==> src/rtl/shift_left_seq.sv <==
// Sequential left shifter: shifts the operand by one bit per cycle, then
// registers the result with a done pulse and a sticky overflow flag.
module shift_left_seq #(
  parameter int unsigned WIDTH = 20,
  parameter int unsigned CNTW  = 4
) (
  input  logic             clk,
  input  logic             rst_n,
  input  logic             start,
  input  logic [WIDTH-1:0] a,
  input  logic [CNTW-1:0]  b,
  output logic [WIDTH-1:0] c,
  output logic             busy,
  output logic             done,
  output logic             ovf
);

  typedef enum logic {IDLE, SHIFT} state_t;

  state_t           state, state_nx;
  logic [WIDTH-1:0] acc, acc_nx, c_nx;
  logic [CNTW-1:0]  cnt, cnt_nx;
  logic             ovf_acc, ovf_acc_nx, ovf_nx, busy_nx, done_nx;

  always_ff @(posedge clk or negedge rst_n) begin
    if (!rst_n) begin
      state   <= IDLE;
      acc     <= '0;
      cnt     <= '0;
      ovf_acc <= 1'b0;
      c       <= '0;
      ovf     <= 1'b0;
      busy    <= 1'b0;
      done    <= 1'b0;
    end else begin
      state   <= state_nx;
      acc     <= acc_nx;
      cnt     <= cnt_nx;
      ovf_acc <= ovf_acc_nx;
      c       <= c_nx;
      ovf     <= ovf_nx;
      busy    <= busy_nx;
      done    <= done_nx;
    end
  end

  always_comb begin
    state_nx   = state;
    acc_nx     = acc;
    cnt_nx     = cnt;
    ovf_acc_nx = ovf_acc;
    c_nx       = c;
    ovf_nx     = ovf;
    busy_nx    = busy;
    done_nx    = 1'b0;
    case (state)
      IDLE: begin
        if (start) begin
          acc_nx     = a;
          cnt_nx     = b;
          ovf_acc_nx = 1'b0;
          busy_nx    = 1'b1;
          state_nx   = SHIFT;
        end
      end
      SHIFT: begin
        if (cnt != '0) begin
          acc_nx     = {acc[WIDTH-2:0], 1'b0};
          ovf_acc_nx = ovf_acc | acc[WIDTH-1];
          cnt_nx     = cnt - 1'b1;
        end else begin
          // Result and flag only move here, so they hold across the whole shift.
          c_nx     = acc;
          ovf_nx   = ovf_acc;
          done_nx  = 1'b1;
          busy_nx  = 1'b0;
          state_nx = IDLE;
        end
      end
      default: state_nx = IDLE;
    endcase
  end

endmodule

==> config.mk <==
export PLATFORM = ihp-sg13g2
export DESIGN_NAME = shift_left_seq
export DESIGN_NICKNAME = d
export VERILOG_FILES = /design/src/rtl/shift_left_seq.sv
export SDC_FILE = /design/constraint.sdc
export NUM_CORES = 1
export LEC_CHECK = 0
export BUFFER_PORTS_ARGS = -buffer_cell sg13g2_buf_2
export CAP_MARGIN = 20
export CORE_UTILIZATION = 50
export DETAILED_ROUTE_END_ITERATION = 10
export PLACE_DENSITY = 0.83
export SYNTH_ARGS = -nofsm -noshare
export SYNTH_HDL_FRONTEND = slang
export SYNTH_SLANG_ARGS = --single-unit
==> constraint.sdc <==
create_clock -name clk -period 0.95 [get_ports clk]
set_input_delay 0.095 -clock clk [delete_from_list [all_inputs] [get_ports clk]]
set_output_delay 0.095 -clock clk [all_outputs]
set_load 0.01 [all_outputs]
==> ihp-sg13g2_excerpts/config.mk <==
# From ihp-sg13g2/config.mk (excerpt)
# A value set with ?= is a default, which the design's own settings replace.
export DONT_USE_CELLS += \
sg13g2_lgcp_1 \
sg13g2_sighold \
sg13g2_slgcp_1 \
sg13g2_dfrbp_2
export MIN_ROUTING_LAYER    ?= Metal2
export MAX_ROUTING_LAYER    ?= Metal5
==> ihp-sg13g2_excerpts/tech.lef <==
# From ihp-sg13g2/lef/sg13g2_tech.lef (excerpt)
LAYER Metal2
  TYPE ROUTING ;
  DIRECTION VERTICAL ;
  PITCH 0.48 ;
  WIDTH 0.20 ;
END Metal2
LAYER Metal3
  TYPE ROUTING ;
  DIRECTION HORIZONTAL ;
  PITCH 0.42 ;
  WIDTH 0.20 ;
END Metal3
LAYER Metal4
  TYPE ROUTING ;
  DIRECTION VERTICAL ;
  PITCH 0.48 ;
  WIDTH 0.20 ;
END Metal4
LAYER Metal5
  TYPE ROUTING ;
  DIRECTION HORIZONTAL ;
  PITCH 0.42 ;
  WIDTH 0.20 ;
END Metal5
# From ihp-sg13g2/lef/sg13g2_stdcell.lef (excerpt)
SITE CoreSite
  CLASS CORE ;
  SIZE 0.48 BY 3.78 ;
END CoreSite
==> ihp-sg13g2_excerpts/setRC.tcl <==
# From ihp-sg13g2/setRC.tcl (excerpt)
# Resistance in kohm and capacitance in pF, per um of wire. Final timing uses extracted values instead.
set_layer_rc -layer Metal2 -resistance 2.53519E-03 -capacitance 1.69121E-04
set_layer_rc -layer Metal3 -resistance 1.54329E-03 -capacitance 1.82832E-04
set_layer_rc -layer Metal4 -resistance 6.31424E-04 -capacitance 1.66454E-04
set_layer_rc -layer Metal5 -resistance 6.84051E-04 -capacitance 8.57431E-05
set_wire_rc -signal -resistance 2.07259E-03 -capacitance 1.73072E-04
set_wire_rc -clock -resistance 2.48603E-03 -capacitance 1.44812E-04
==> ihp-sg13g2_excerpts/cells.lib <==
/* Excerpt of the cell library that the flow read, with its values unchanged. Cells: for some kinds
   of gate, the type with the most total area after synthesis of the first run. Some cells of the
   worst setup path after synthesis of the first run are included. Delay tables are given for some
   arcs of that path, cut to the rows and columns near its slews and loads. Further tables are
   examples, with their first few index points only. Other cells, attributes and tables are omitted.
   */
/* ihp-sg13g2/lib/sg13g2_stdcell_typ_1p20V_25C.lib */
library (sg13g2_stdcell_typ_1p20V_25C) {
  delay_model : table_lookup;
  capacitive_load_unit (1,pf);
  leakage_power_unit : "1pW";
  time_unit : "1ns";
  voltage_unit : "1V";
  nom_temperature : 25;
  nom_voltage : 1.2;
  operating_conditions (sg13g2_stdcell_typ_1p20V_25C) {
    process : 1;
    temperature : 25;
    voltage : 1.2;
  }
  power_lut_template (POWER_7x7ds1) {
    variable_1 : input_transition_time;
    variable_2 : total_output_net_capacitance;
  }
  lu_table_template (TIMING_DELAY_7x7ds1) {
    variable_1 : input_net_transition;
    variable_2 : total_output_net_capacitance;
  }
  power_lut_template (passive_POWER_7x1ds1) {
    variable_1 : input_transition_time;
  }
  cell (sg13g2_buf_2) {
    area : 9.072;
    pin (X) {
      direction : "output";
      function : "A";
      timing () {
        related_pin : "A";
        timing_sense : positive_unate;
        timing_type : combinational;
        cell_rise (TIMING_DELAY_7x7ds1) {
          index_1 ("0.0186, 0.0966");
          index_2 ("0.001, 0.0468, 0.078");
          values ( \
            "0.0560683, 0.126202, 0.169967", \
            "0.0935084, 0.164723, 0.20844" \
          );
        }
      }
    }
    pin (A) {
      direction : "input";
      capacitance : 0.00261926;
    }
  }
  cell (sg13g2_dfrbpq_1) {
    area : 48.9888;
    cell_leakage_power : 510.516;
    pin (Q) {
      direction : "output";
      function : "IQ";
      timing () {
        related_pin : "CLK";
        timing_sense : non_unate;
        timing_type : rising_edge;
        cell_fall (TIMING_DELAY_7x7ds1) {
          index_1 ("0.0186, 0.0966, 0.174");
          index_2 ("0.001, 0.0234, 0.039");
          values ( \
            "0.154285, 0.209118, 0.243731", \
            "0.191894, 0.246853, 0.281603", \
            "0.217177, 0.272107, 0.306819" \
          );
        }
      }
    }
    pin (CLK) {
      direction : "input";
      capacitance : 0.00276968;
      internal_power () {
        rise_power (passive_POWER_7x1ds1) {
          index_1 ("0.0186, 0.0966, 0.174");
          values ( \
            "0.0110468, 0.0106605, 0.0106869" \
          );
        }
      }
    }
    pin (D) {
      direction : "input";
      capacitance : 0.00141962;
    }
    pin (RESET_B) {
      direction : "input";
      capacitance : 0.00508666;
    }
    ff (IQ,IQN) {
      clear : "RESET_B'";
      clocked_on : "CLK";
      next_state : "D";
    }
  }
  cell (sg13g2_inv_2) {
    area : 7.2576;
    pin (Y) {
      direction : "output";
      function : "!(A)";
      timing () {
        related_pin : "A";
        timing_sense : negative_unate;
        timing_type : combinational;
        cell_rise (TIMING_DELAY_7x7ds1) {
          index_1 ("0.0186, 0.0966");
          index_2 ("0.001, 0.0468, 0.078");
          values ( \
            "0.0178818, 0.0843021, 0.127549", \
            "0.0336635, 0.126716, 0.171697" \
          );
        }
      }
    }
    pin (A) {
      direction : "input";
      capacitance : 0.00567488;
    }
  }
  cell (sg13g2_nand2_2) {
    area : 10.8864;
    pin (Y) {
      direction : "output";
      function : "!(A*B)";
      timing () {
        related_pin : "B";
        timing_sense : negative_unate;
        timing_type : combinational;
        cell_fall (TIMING_DELAY_7x7ds1) {
          index_1 ("0.0186, 0.0966, 0.174");
          index_2 ("0.001, 0.0468");
          values ( \
            "0.0335398, 0.133185", \
            "0.0573555, 0.170153", \
            "0.0707263, 0.201703" \
          );
        }
      }
    }
    pin (A) {
      direction : "input";
      capacitance : 0.00559162;
    }
    pin (B) {
      direction : "input";
      capacitance : 0.00571313;
    }
  }
  cell (sg13g2_nand3_1) {
    area : 9.072;
    cell_leakage_power : 87.1848;
    pin (Y) {
      direction : "output";
      function : "!(A*B*C)";
      internal_power () {
        related_pin : "C";
        rise_power (POWER_7x7ds1) {
          index_1 ("0.0186, 0.0966");
          index_2 ("0.001, 0.0234");
          values ( \
            "0.00232837, 0.00234017", \
            "0.00211818, 0.00223454" \
          );
        }
      }
    }
    pin (A) {
      direction : "input";
      capacitance : 0.00287977;
    }
    pin (B) {
      direction : "input";
      capacitance : 0.00300949;
    }
    pin (C) {
      direction : "input";
      capacitance : 0.00297917;
    }
  }
  cell (sg13g2_nor4_2) {
    area : 21.7728;
    pin (Y) {
      direction : "output";
      function : "!(A+B+C+D)";
      timing () {
        related_pin : "A";
        timing_sense : negative_unate;
        timing_type : combinational;
        cell_rise (TIMING_DELAY_7x7ds1) {
          index_1 ("0.0186, 0.0966");
          index_2 ("0.001, 0.0468");
          values ( \
            "0.111204, 0.386114", \
            "0.13666, 0.41212" \
          );
        }
      }
    }
    pin (A) {
      direction : "input";
      capacitance : 0.00575888;
    }
    pin (B) {
      direction : "input";
      capacitance : 0.00571716;
    }
    pin (C) {
      direction : "input";
      capacitance : 0.00567206;
    }
    pin (D) {
      direction : "input";
      capacitance : 0.00553397;
    }
  }
  cell (sg13g2_o21ai_1) {
    area : 9.072;
    cell_leakage_power : 126.64;
    pin (Y) {
      direction : "output";
      function : "!((A1+A2)*B1)";
      timing () {
        related_pin : "A2";
        timing_sense : negative_unate;
        timing_type : combinational;
        cell_fall (TIMING_DELAY_7x7ds1) {
          index_1 ("0.0186, 0.0966");
          index_2 ("0.001, 0.0234, 0.039");
          values ( \
            "0.0393224, 0.133673, 0.19786", \
            "0.0625656, 0.168741, 0.233757" \
          );
        }
      }
    }
    pin (A1) {
      direction : "input";
      capacitance : 0.00337155;
    }
    pin (A2) {
      direction : "input";
      capacitance : 0.0033406;
    }
    pin (B1) {
      direction : "input";
      capacitance : 0.00320963;
    }
  }
}
After elaboration in Yosys (flattened, before gate mapping)
Index checks and enable logic that the tools add are counted.
W data, S select, Z words.
{"block": "totals", "ff_bits": 49, "latch_bits": 0, "ramBits": 0, "romBits": 0, "in_bits": 27, "out_inout_bits": 23, "elab_cells": 36, "n_memories": 0}
{"block": "op_classes", "addsub": 1, "multipliers": 0, "n_div": 0, "n_lt_le_gt_ge": 0, "eq_ne": 3, "shifts": 0, "muxes": 17, "bitwise_logic": 3, "n_reduce_logical": 4}
{"operator": "$mux W20", "n": 2}
{"operator": "$pmux W20 S2", "n": 1}
{"operator": "$mux W1", "n": 8}
{"operator": "$mux W4", "n": 2}
{"operator": "$pmux W4 S2", "n": 1}
{"operator": "$pmux W1 S2", "n": 3}
{"operator": "$reduce_and A2 Y1", "n": 3}
{"operator": "$ne A2 B2 Y1 const B", "n": 2}
{"operator": "$reduce_bool A4 Y1", "n": 1}
{"operator": "$sub A4 B1 Y4 const B", "n": 1}
{"operator": "$ne A2 B1 Y1 const B", "n": 1}
{"operator": "$not A1 Y1", "n": 2}
{"operator": "$or A1 B1 Y1", "n": 1}

Depth between registers and ports, before layout
Gate-level depths: netlist of the first run.
{"block": "depth", "depth_word": 3, "mapped_depth": 5, "ltp_nobuf": 4}

Worst setup path after synthesis of the first run
Ideal clock, no wire load.
{"block": "synth_timing", "path_type": "reg-to-reg", "start": "reg cnt[0]", "end": "reg c[0]", "setup_time_ns": 0.121, "t_arrival_ns": 0.716, "required_ns": 0.829, "path_slack_ns": 0.112, "stages_incl_launch_ff": 6, "n_path_buf": 1, "period_less_slack_ns": 0.838, "path_cell_list": "dfrbpq_1 nor4_2 nand2_2 inv_2 buf_2 o21ai_1"}
{"block": "synth_via", "elab_chain_cells": 3}
{"item": "from (decl)", "line": "22", "text": "logic [CNTW-1:0] cnt, cnt_nx;"}
{"item": "from (signal assigned)", "line": "38", "text": "cnt <= cnt_nx;"}
{"item": "$reduce_bool A4 Y1", "line": "67", "text": "if (cnt != '0) begin"}
{"item": "$not A1 Y1 (no line)"}
{"item": "$reduce_and A2 Y1 (no line)"}
{"item": "to (signal assigned)", "line": "40", "text": "c <= c_nx;"}
{"item": "to (decl)", "line": "12", "text": "output logic [WIDTH-1:0] c,"}
No other way between the ends.
A chain may end at the register's enable or synchronous reset.

Worst setup path after layout of the first run
{"block": "layout_timing", "start": "reg cnt[0]", "end": "reg acc[9]"}
{"block": "layout_via", "elab_chain_cells": 3}
{"item": "$reduce_bool A4 Y1", "line": "67"}
{"item": "$ne A2 B1 Y1 (no line)"}
{"item": "$reduce_and A2 Y1 (no line)"}
{"item": "to (signal assigned)", "line": "37", "text": "acc <= acc_nx;"}
{"item": "to (decl)", "line": "21", "text": "logic [WIDTH-1:0] acc, acc_nx, c_nx;"}
No other way between the ends.

The excerpt's cells in the synthesized netlist of the first run
{"cell_type": "dfrbpq_1", "n": 49, "total_area_um2": 2400.5}
{"cell_type": "nand3_1", "n": 57, "total_area_um2": 517.1}
{"cell_type": "o21ai_1", "n": 25, "total_area_um2": 226.8}
{"cell_type": "buf_2", "n": 7, "total_area_um2": 63.5}
{"cell_type": "nor4_2", "n": 1, "total_area_um2": 21.8}
{"cell_type": "nand2_2", "n": 1, "total_area_um2": 10.9}
{"cell_type": "inv_2", "n": 1, "total_area_um2": 7.3}
{"cell_type": "types not in the excerpt (12)", "n": 76, "total_area_um2": 699.6}
{"cell_type": "total", "n": 217, "total_area_um2": 3947.4}

Slew, load and delay along the worst setup path after synthesis of the first run
Ideal clock, no wire load.
{"block": "synth_path_start", "path_type": "reg-to-reg", "launch_clk_at_ns": 0.0000}
{"cell_type": "dfrbpq_1", "arc": "CLK->Q", "edge_in_out": "rise->fall", "input_slew_ns": 0.0000, "fanout": 6, "load_pF": 0.0190, "cell_delay_ns": 0.1892}
{"cell_type": "nor4_2", "arc": "A->Y", "edge_in_out": "fall->rise", "input_slew_ns": 0.0660, "fanout": 3, "load_pF": 0.0113, "cell_delay_ns": 0.1884}
{"cell_type": "nand2_2", "arc": "B->Y", "edge_in_out": "rise->fall", "input_slew_ns": 0.1590, "fanout": 3, "load_pF": 0.0156, "cell_delay_ns": 0.1087}
{"cell_type": "inv_2", "arc": "A->Y", "edge_in_out": "fall->rise", "input_slew_ns": 0.0723, "fanout": 4, "load_pF": 0.0124, "cell_delay_ns": 0.0498}
{"cell_type": "buf_2", "arc": "A->X", "edge_in_out": "rise->rise", "input_slew_ns": 0.0418, "fanout": 10, "load_pF": 0.0353, "cell_delay_ns": 0.1200}
{"cell_type": "o21ai_1", "arc": "A2->Y", "edge_in_out": "rise->fall", "input_slew_ns": 0.0820, "fanout": 1, "load_pF": 0.0014, "cell_delay_ns": 0.0602}
{"block": "synth_capture", "t_arrival_ns": 0.7164, "required_ns": 0.8286, "path_slack_ns": 0.1122}

==> qor.yml, run 1 <==
wl_metal2_um: 4120
cts_num_sinks: 49
critical_path.endpoint_type: "register"
drv_slew: 0
summed_instance_area_of_the_synthesized_netlist_um2: 3950
worst-endpoint-arrival_ns: 1.03
maxSlewHeadroom_pct: 90.7
post_synth_num_cell_types: 19
totalPowerFinal_mw: 7.18
clkTransAtPathRegs_ns: 0.05
power.static_leakage_nw: 206
placeableCoreArea_um2: 7680
drt_first_pass_iters: 4
drt_wl_total_um: 7790
grt_usage_pct: 7.18
drtAntennaViolNets: 0
report.final.setup_viol: 0
drv_cap: 0
final_layout_size_suffix_gt1_share_pct: 26.4
crit-reg2reg-launch: "cnt[0]"
viasPerCell: 6.06
clock_tree.htree_level_count: 3
syn-num-nets: 244
dr_total_vias: 1861
setup.worst_path.start_class: "register"
yosysWarnings: 1
layout_common_cells: "sg13g2_buf_2 (58), sg13g2_nand3_1 (57), sg13g2_dfrbpq_1 (47)"
cts_made_buffers: 9
final-seq-area_um2: 2400
crit_path_end: "acc[9]"
final.setup.worst_slack_ns: 0.0279
metal4RoutedLength_um: 212
pre_cts_slack_ns: -0.0840
dpl.hpwl_um: 6000
max_freq_ghz: 1.08
timing.final.crit_share_pct: 97.1
synth-seq-cells: 49
peakVddDrop_mv: 11.2
route.metal3.wl_um: 3460
finalHoldViolations: 0
endpoint_of_the_lowest_slack_register_to_register_path: "acc[9]"
worstSetupStartpoint: "cnt[0]"
worst_skew_pair.late_latency_ns: 0.24
design.die.area_um2: 15300
floorplan.die.height_um: 124
worst-endpoint-required_ns: 1.06
outcome: "completed"
grt.overflow.total: 0
layout.filler_cells: 391
maximum_number_of_pins_on_one_net_before_global_route_repair: 9
footprint_of_the_multi_input_gates_um2: 1300
criticalPathCategory: "register to register"
routed_length_per_instance_um: 25.4
post_syn_instances: 217
clock_tree.root_cell: "sg13g2_buf_4"
seq_area_frac_synth_pct: 60.8
first_pass_grt_wire_length_um: 12300
clock_tree.buffer_depth: 2
tapCellCount: 0
post-route-min-period_ns: 0.922
initial_utilization_pct: 51.4
finalClockSkew_ns: 0.00531
detailedRoute.firstIterationViolations: 116
first_global_vias: 1955
worstRegToRegCells: 5
rsz0062_at_grt: "yes"
postSynthAreaPerCell_um2: 18.2
worst_margin_slew_ns: 0.233
initial_antenna_violation_count: 0
gp_congestion: 0.506
layout.nets: 329
hp-class: "input port to register"
internal_reg_to_reg_setup_slack_ns: 0.03
antenna_cell_count: 0
io_pins: 50
detailed_route_drc_error_count: 0
core.rowCount: 23
worst-path-max-fanout: 8
cts_tree: "done"
area_growth_syn_to_layout_pct: 23.2
fanout_violations: 0
power.density_cell_area_nw_per_um2: 1480
numPortBuffers: 49
die_x_um: 124
most_common_library_cell_in_the_layout_ignoring_fill_and_taps: "sg13g2_buf_2"
repair_timing:
action / in CTS / in global routing
gates resized for setup: 5 / 7
cloned: 0 / 0
pin swaps: 2 / 6
setup endpoints to repair: 37 / 36
hold buffers: 0 / 0
setup buffers: 2 / 4
routing by layer:
layer	part of all wire, %	up-vias	track usage (%)
Metal5	0	-	0
Metal4	2.7	0	0
Metal3	44	48	11.1
Metal2	53	830	18.6
Metal1	-	983	-
power breakdown:
part	internal [mW]	total (mW)	switching [mW]
Sequential	3.93	4.26	0.325
Combinational	1.03	2.09	1.06
Clock	0.371	0.834	0.463
Total	5.33	7.18	1.85
kinds of logic (layout without fill, tap and decap cells):
logic type             count (synthesis)  count (layout)  synth area share (%)
buffers and inverters                 38             128                  6.39
and+or+nand+nor                       75              75                  17.5
DFF                                   49              49                  60.8
muxes                                  8               8                  3.68
AOI/OAI and AO/OA                     47              47                  11.7
critical path, stage by stage, from the launching register on:
cell and delay (ns):
sg13g2_dfrbpq_2 0.20, sg13g2_nor4_2 0.15, sg13g2_buf_2 0.13, sg13g2_buf_4 0.13
sg13g2_nand3_1 0.13, sg13g2_nand3_1 0.07
through the flow:
stage	area [µm²]	setup TNS (ns)	util, %	cells	hold WS, ns
floorplan	3950	0	-	217	0.192
global placement	4590	0	59.8	285	0.280
detailed placement	4590	-1.12	59.8	285	0.288
CTS	4790	0	62.4	303	0.0626
global route	4860	-0.270	63.4	307	0.0499
finish	4860	0	63.4	307	0.0711
state kept, by name (all words and copies together) (netlist names):
name     cells
cnt          4
ovf          1
ovf_acc      1
busy         1
done         1
state        1
acc         20
c           20
Yosys cell counts:
master / n / area share [%]
sg13g2_nor2_1: 6 / 1.1
sg13g2_a21oi_1: 3 / 0.69
sg13g2_inv_1: 20 / 2.8
sg13g2_buf_2: 7 / 1.6
sg13g2_nand3b_1: 1 / 0.32
sg13g2_nor2b_1: 2 / 0.46
sg13g2_o21ai_1: 25 / 5.7
sg13g2_or4_1: 1 / 0.37
sg13g2_buf_1: 10 / 1.8
sg13g2_mux2_1: 8 / 3.7
sg13g2_nand3_1: 57 / 13
sg13g2_and2_1: 2 / 0.46
sg13g2_a22oi_1: 19 / 5.2
sg13g2_nand2_2: 1 / 0.28
sg13g2_or2_1: 2 / 0.46
sg13g2_nor4_2: 1 / 0.55
sg13g2_nand2_1: 2 / 0.37
sg13g2_dfrbpq_1: 49 / 61
sg13g2_inv_2: 1 / 0.18
worst min path at each step:
stage | end | start | cells after the start | slack (ns)
final | acc[6] | a[6] | 3 | 0.07
after global routing | acc[8] | a[8] | 3 | 0.05
after CTS | acc[6] | a[6] | 3 | 0.06
after detailed placement | ovf_acc | ovf_acc | 2 | 0.29
after global placement | ovf_acc | ovf_acc | 2 | 0.28
after floorplan | acc[0] | rst_n | 0 | 0.19
final cells by class:
type | instances | share of cell area [%]
repair buffers | 91 | 18.0
flip-flops and latches | 49 | 49.4
clock inverters | 7 | 0.783
clock buffers | 9 | 2.69
inverters | 21 | 2.46
multi-input cells | 130 | 26.6
Power figures use the tool's default switching activity.
==> inputs of run 2 (changes only) <==
--- a/config.mk
+++ b/config.mk
@@ -5,11 +5,12 @@
 export SDC_FILE = /design/constraint.sdc
 export NUM_CORES = 1
 export LEC_CHECK = 0
+export ABC_AREA = 1
 export BUFFER_PORTS_ARGS = -buffer_cell sg13g2_buf_2
 export CAP_MARGIN = 20
 export CORE_UTILIZATION = 50
 export DETAILED_ROUTE_END_ITERATION = 10
-export PLACE_DENSITY = 0.83
+export PLACE_DENSITY = 0.82
 export SYNTH_ARGS = -nofsm -noshare
 export SYNTH_HDL_FRONTEND = slang
 export SYNTH_SLANG_ARGS = --single-unit
==> qor.yml, run 2 <==
outcome: "finished with violations"
violations: "negative setup slack"
initial_utilization_pct: 52.2
setup.worst_path.start_class: "register"
first_global_vias: 1902
synth-seq-cells: 49
drv_cap: 0
pre_cts_slack_ns: 0.00159
maxSlewHeadroom_pct: 91.0
hp-class: "input port to register"
clock_tree.htree_level_count: 3
most_common_library_cell_in_the_layout_ignoring_fill_and_taps: "sg13g2_nand2_1"
synthTopCellsByCount: "sg13g2_nand2_1 (76), sg13g2_dfrbpq_1 (49), sg13g2_inv_1 (45), sg13g2_a21oi_1 (24), sg13g2_nor2_1 (22)"
layout_top_registers: "acc (20), c (20), cnt (4)"
timing.final.crit_share_pct: 102
viasPerCell: 5.26
final-seq-area_um2: 2400
place_area_um2: 4760
power.static_leakage_nw: 206
yosys-top-cells-area: "sg13g2_dfrbpq_1 (59%), sg13g2_nand2_1 (14%), sg13g2_inv_1 (6.0%)"
worst_skew_pair.late_latency_ns: 0.23
cts_tree: "done"
grt.overflow.total: 0
syn-num-nets: 287
footprint_of_the_multi_input_gates_um2: 1290
synthMostInstantiatedCell: "sg13g2_nand2_1"
placeableCoreArea_um2: 7800
fanout_violations: 0
drt_wl_total_um: 7390
clock_tree.root_cell: "sg13g2_buf_4"
worst_margin_slew_ns: 0.226
synth_top_area_share_pct: 58.9
layout_common_cells: "sg13g2_nand2_1 (76), sg13g2_buf_2 (54), sg13g2_inv_1 (52)"
post_synth_num_cell_types: 20
postSynthAreaPerCell_um2: 15.7
final.setup.worst_slack_ns: -0.0155
finalClockSkew_ns: 0.00498
final_layout_size_suffix_gt1_share_pct: 25.8
finalHoldViolations: 0
yosysWarnings: 1
layout.core_utilization_pct: 65.1
dr_total_vias: 1871
layout.nets: 378
drtAntennaViolNets: 0
post-route-min-period_ns: 0.966
antenna_cell_count: 0
totalPowerFinal_mw: 8.39
clock_tree.buffer_depth: 2
drv_slew: 0
peakVddDrop_mv: 16.3
finish.instance_area_um2: 5080
seq_area_frac_synth_pct: 58.9
io_pins: 50
drt_first_pass_iters: 4
routed_length_per_instance_um: 20.8
detailedRoute.firstIterationViolations: 73
cts_made_buffers: 9
cts_num_sinks: 49
power.density_cell_area_nw_per_um2: 1650
worst-endpoint-arrival_ns: 1.07
report.final.setup_viol: 12
summed_instance_area_of_the_synthesized_netlist_um2: 4070
criticalPathCategory: "register to register"
layout.filler_cells: 390
maximum_number_of_pins_on_one_net_before_global_route_repair: 9
detailed_route_drc_error_count: 0
synth_top_area_cell: "sg13g2_dfrbpq_1"
worst-endpoint-required_ns: 1.05
clkTransAtPathRegs_ns: 0.05
post_syn_instances: 260
numPortBuffers: 49
core.rowCount: 23
critical_path.endpoint_type: "register"
rsz0062_at_grt: "yes"
dpl.hpwl_um: 5660
tapCellCount: 0
yosys_most_used_dff: "sg13g2_dfrbpq_1"
worst-path-max-fanout: 4
first_pass_grt_wire_length_um: 11800
design.die.area_um2: 15700
max_freq_ghz: 1.04
die_x_um: 125
initial_antenna_violation_count: 0
gp_congestion: 0.468
grt_usage_pct: 6.74
floorplan.die.height_um: 125
area_growth_syn_to_layout_pct: 24.8
[run 2: cell count changes after synthesis, moves of 3 or more]
| cell | previous run | this run |
|---|---|---|
| sg13g2_nor2_1 | 6 | 22 |
| sg13g2_nand3_1 | 57 | 1 |
| sg13g2_inv_1 | 20 | 45 |
| sg13g2_buf_1 | 10 | 4 |
| sg13g2_o21ai_1 | 25 | 3 |
| sg13g2_a21oi_1 | 3 | 24 |
| sg13g2_nand2_1 | 2 | 76 |
| sg13g2_buf_8 | 0 | 3 |
| sg13g2_buf_2 | 7 | 1 |
| sg13g2_mux2_1 | 8 | 0 |
[run 2: area by class of cell]
class / instances / share of cell area [%]
Clock buffer: 9 / 2.57
Clock inverter: 7 / 0.750
Inverter: 48 / 5.39
Multi-Input combinational cell: 153 / 25.5
Sequential cell: 49 / 47.3
Timing Repair Buffer: 90 / 18.5
[run 2: report_power, final]
part           switching, mW  total (mW)  internal (mW)
Clock                  0.452       0.824          0.371
Sequential             0.306        4.50           4.19
Combinational           1.67        3.07           1.40
[run 2: cell families (layout without fill, tap and decap cells)]
group           after synthesis  after routing  synth area share (%)
flops                        49             49                  58.9
xor+xnor                      2              2                 0.713
buf+inv                      58            154                  10.0
compound gates               47             47                  11.3
simple gates                104            104                  19.0
[run 2: worst max-delay path: stages (launching register included)]
cell and delay, ns:
sg13g2_dfrbpq_2 0.19, sg13g2_nor2_2 0.06, sg13g2_nand3_1 0.14, sg13g2_buf_2 0.12
sg13g2_nor2_2 0.10, sg13g2_inv_4 0.06, sg13g2_buf_1 0.10, sg13g2_a22oi_1 0.07
[run 2: final timing paths]
path,slack (ns),cells past startpoint,startpoint,to
hold / removal,0.06,3,a[0],acc[0]
setup / recovery,-0.02,7,cnt[1],c[13]
setup reg to reg,-0.02,7,cnt[1],c[13]
max in group asynchronous,0.54,3,rst_n,cnt[1]
min in group asynchronous,0.11,1,rst_n,acc[11]
hold reg to reg,0.29,2,acc[15],acc[15]
[run 2: layer usage]
metal	GRT usage (%)	wire length (µm)	vias up
Metal5	0	0	-
Metal4	0.0609	137	0
Metal3	10.1	3230	26
Metal2	17.8	4020	811
Metal1	-	-	1034
[run 2: per-stage QoR]
stage	std cells	setup TNS [ns]	hold WS (ns)
2_1_floorplan	260	-0.159	0.192
3_3_place_gp	334	0	0.277
3_5_place_dp	334	0	0.282
4_1_cts	350	0	0.0573
5_1_grt	356	-2.06	0.0546
6_report	356	-0.0630	0.0582
[run 2: repair_timing]
action / in CTS / in global routing
hold buffers: 0 / 0
gates resized for setup: 2 / 17
setup buffers: 0 / 6
pin swaps: 1 / 5
setup endpoints to repair: 11 / 44
==> inputs of run 3 (changes only) <==
--- a/config.mk
+++ b/config.mk
@@ -11,6 +11,7 @@
 export CORE_UTILIZATION = 50
 export DETAILED_ROUTE_END_ITERATION = 10
 export PLACE_DENSITY = 0.82
+export SLEW_MARGIN = 5
 export SYNTH_ARGS = -nofsm -noshare
 export SYNTH_HDL_FRONTEND = slang
 export SYNTH_SLANG_ARGS = --single-unit
==> constraint.sdc (replaced) <==
create_clock -name clk -period 1.1 [get_ports clk]
set_input_delay 0.11 -clock clk [delete_from_list [all_inputs] [get_ports clk]]
set_output_delay 0.11 -clock clk [all_outputs]
set_load 0.01 [all_outputs]
==> qor.yml, run 3 (synthesized netlist as in run 2, its figures left out) <==
routed_length_per_instance_um: 21.3
crit-reg2reg-launch: "cnt[0]"
grt_usage_pct: 6.92
rsz0062_at_grt: "yes"
report.final.setup_viol: 0
internal_reg_to_reg_setup_slack_ns: 0.08
footprint_of_the_multi_input_gates_um2: 1270
initial_antenna_violation_count: 0
place_area_um2: 4640
layout.filler_cells: 419
totalPowerFinal_mw: 6.96
layout.core_utilization_pct: 62.2
io_pins: 50
worstSetupStartpoint: "cnt[0]"
finish.instance_area_um2: 4860
drt_first_pass_iters: 4
crit_path_top_delay_cell: "sg13g2_dfrbpq_2"
cts_made_buffers: 9
critical_path.endpoint_type: "register"
area_growth_syn_to_layout_pct: 19.2
drtAntennaViolNets: 0
setup.worst_path.start_class: "register"
max_freq_ghz: 0.980
power.static_leakage_nw: 210
layout.nets: 371
post-route-min-period_ns: 1.02
viasPerCell: 5.42
finalClockSkew_ns: 0.00599
drv_cap: 0
timing.final.crit_share_pct: 92.7
dpl.hpwl_um: 5660
hp-class: "input port to asynchronous set/reset pin"
criticalPathCategory: "register to register"
drt_wl_total_um: 7430
maximum_number_of_pins_on_one_net_before_global_route_repair: 9
cts_num_sinks: 49
critical-path-top-delay-family: "buffers and inverters"
post_cts_hold_buffer_count: 0
final_layout_size_suffix_gt1_share_pct: 23.8
most_common_library_cell_in_the_layout_ignoring_fill_and_taps: "sg13g2_nand2_1"
floorplan.die.height_um: 125
cts_tree: "done"
dr_total_vias: 1892
antenna_cell_count: 0
clock_tree.htree_level_count: 3
worst-path-max-fanout: 8
detailedRoute.firstIterationViolations: 103
die_x_um: 125
worst-endpoint-required_ns: 1.21
finalHoldViolations: 0
initial_utilization_pct: 52.2
clock_tree.buffer_depth: 2
power.density_cell_area_nw_per_um2: 1430
clkTransAtPathRegs_ns: 0.05
detailed_route_drc_error_count: 0
first_pass_grt_wire_length_um: 12000
peakVddDrop_mv: 8.55
worst_margin_slew_ns: 0.219
first_global_vias: 1974
numPortBuffers: 49
drv_slew: 0
design.die.area_um2: 15700
core.rowCount: 23
final-seq-area_um2: 2400
path_cells: "nor2_2 -> nand3_1 -> buf_2 -> inv_2 -> buf_1 -> a22oi_1"
fanout_violations: 0
cp_slowest_stage_delay_ns: 0.21
worst-endpoint-arrival_ns: 1.13
outcome: "completed"
grt.overflow.total: 0
clock_tree.root_cell: "sg13g2_buf_4"
cp.buffers_inverters: 3
layout_top_registers: "acc (20), c (20), cnt (4)"
placeableCoreArea_um2: 7800
gp_congestion: 0.470
tapCellCount: 0
worst_skew_pair.late_latency_ns: 0.24
maxSlewHeadroom_pct: 91.3
layout_common_cells: "sg13g2_nand2_1 (76), sg13g2_buf_2 (62), sg13g2_inv_1 (52)"
run 3: layer usage:
layer,GRT usage [%],part of all wire (%),wire length [µm],vias up
Metal5,0,0,0,-
Metal4,0.183,3.2,241,0
Metal3,10.3,43,3220,47
Metal2,18.2,53,3970,826
Metal1,-,-,-,1019
run 3: power breakdown:
group          switching [mW]  internal [mW]
Clock                   0.400          0.320
Combinational            1.37          0.973
Sequential              0.281           3.62
run 3: area by class of cell:
class,instances,area share (%)
clock inverter,7,0.785
clock buffer,9,2.69
sequential,49,49.5
inverter,48,5.57
timing repair buffer,83,15.3
multi-input combinational,153,26.2
run 3: final timing paths:
check | endpoint | cells past startpoint
setup / recovery | c[15] | 6
hold / removal | busy | 1
setup reg to reg | c[15] | 6
hold reg to reg | acc[19] | 2
max in group asynchronous | c[6] | 3
min in group clk | acc[0] | 3
run 3: timing repair:
| item | 4_1_cts | 5_1_grt |
|---|---|---|
| setup buffers | 0 | 1 |
| endpoints found under the setup margin | 0 | 30 |
| gates resized for setup | 0 | 12 |
run 3: metrics by stage:
| stage | hold slack [ns] | setup slack, ns | cells | TNS (ns) |
|---|---|---|---|---|
| final | 0.0436 | 0.0799 | 349 | 0 |
| after global routing | 0.0124 | -0.00711 | 349 | -0.00711 |
| after CTS | 0.0350 | 0.0518 | 348 | 0 |
| after detailed placement | 0.280 | 0.0680 | 332 | 0 |
| after global placement | 0.276 | 0.0738 | 332 | 0 |
| after floorplan | 0.207 | 0.106 | 260 | 0 |
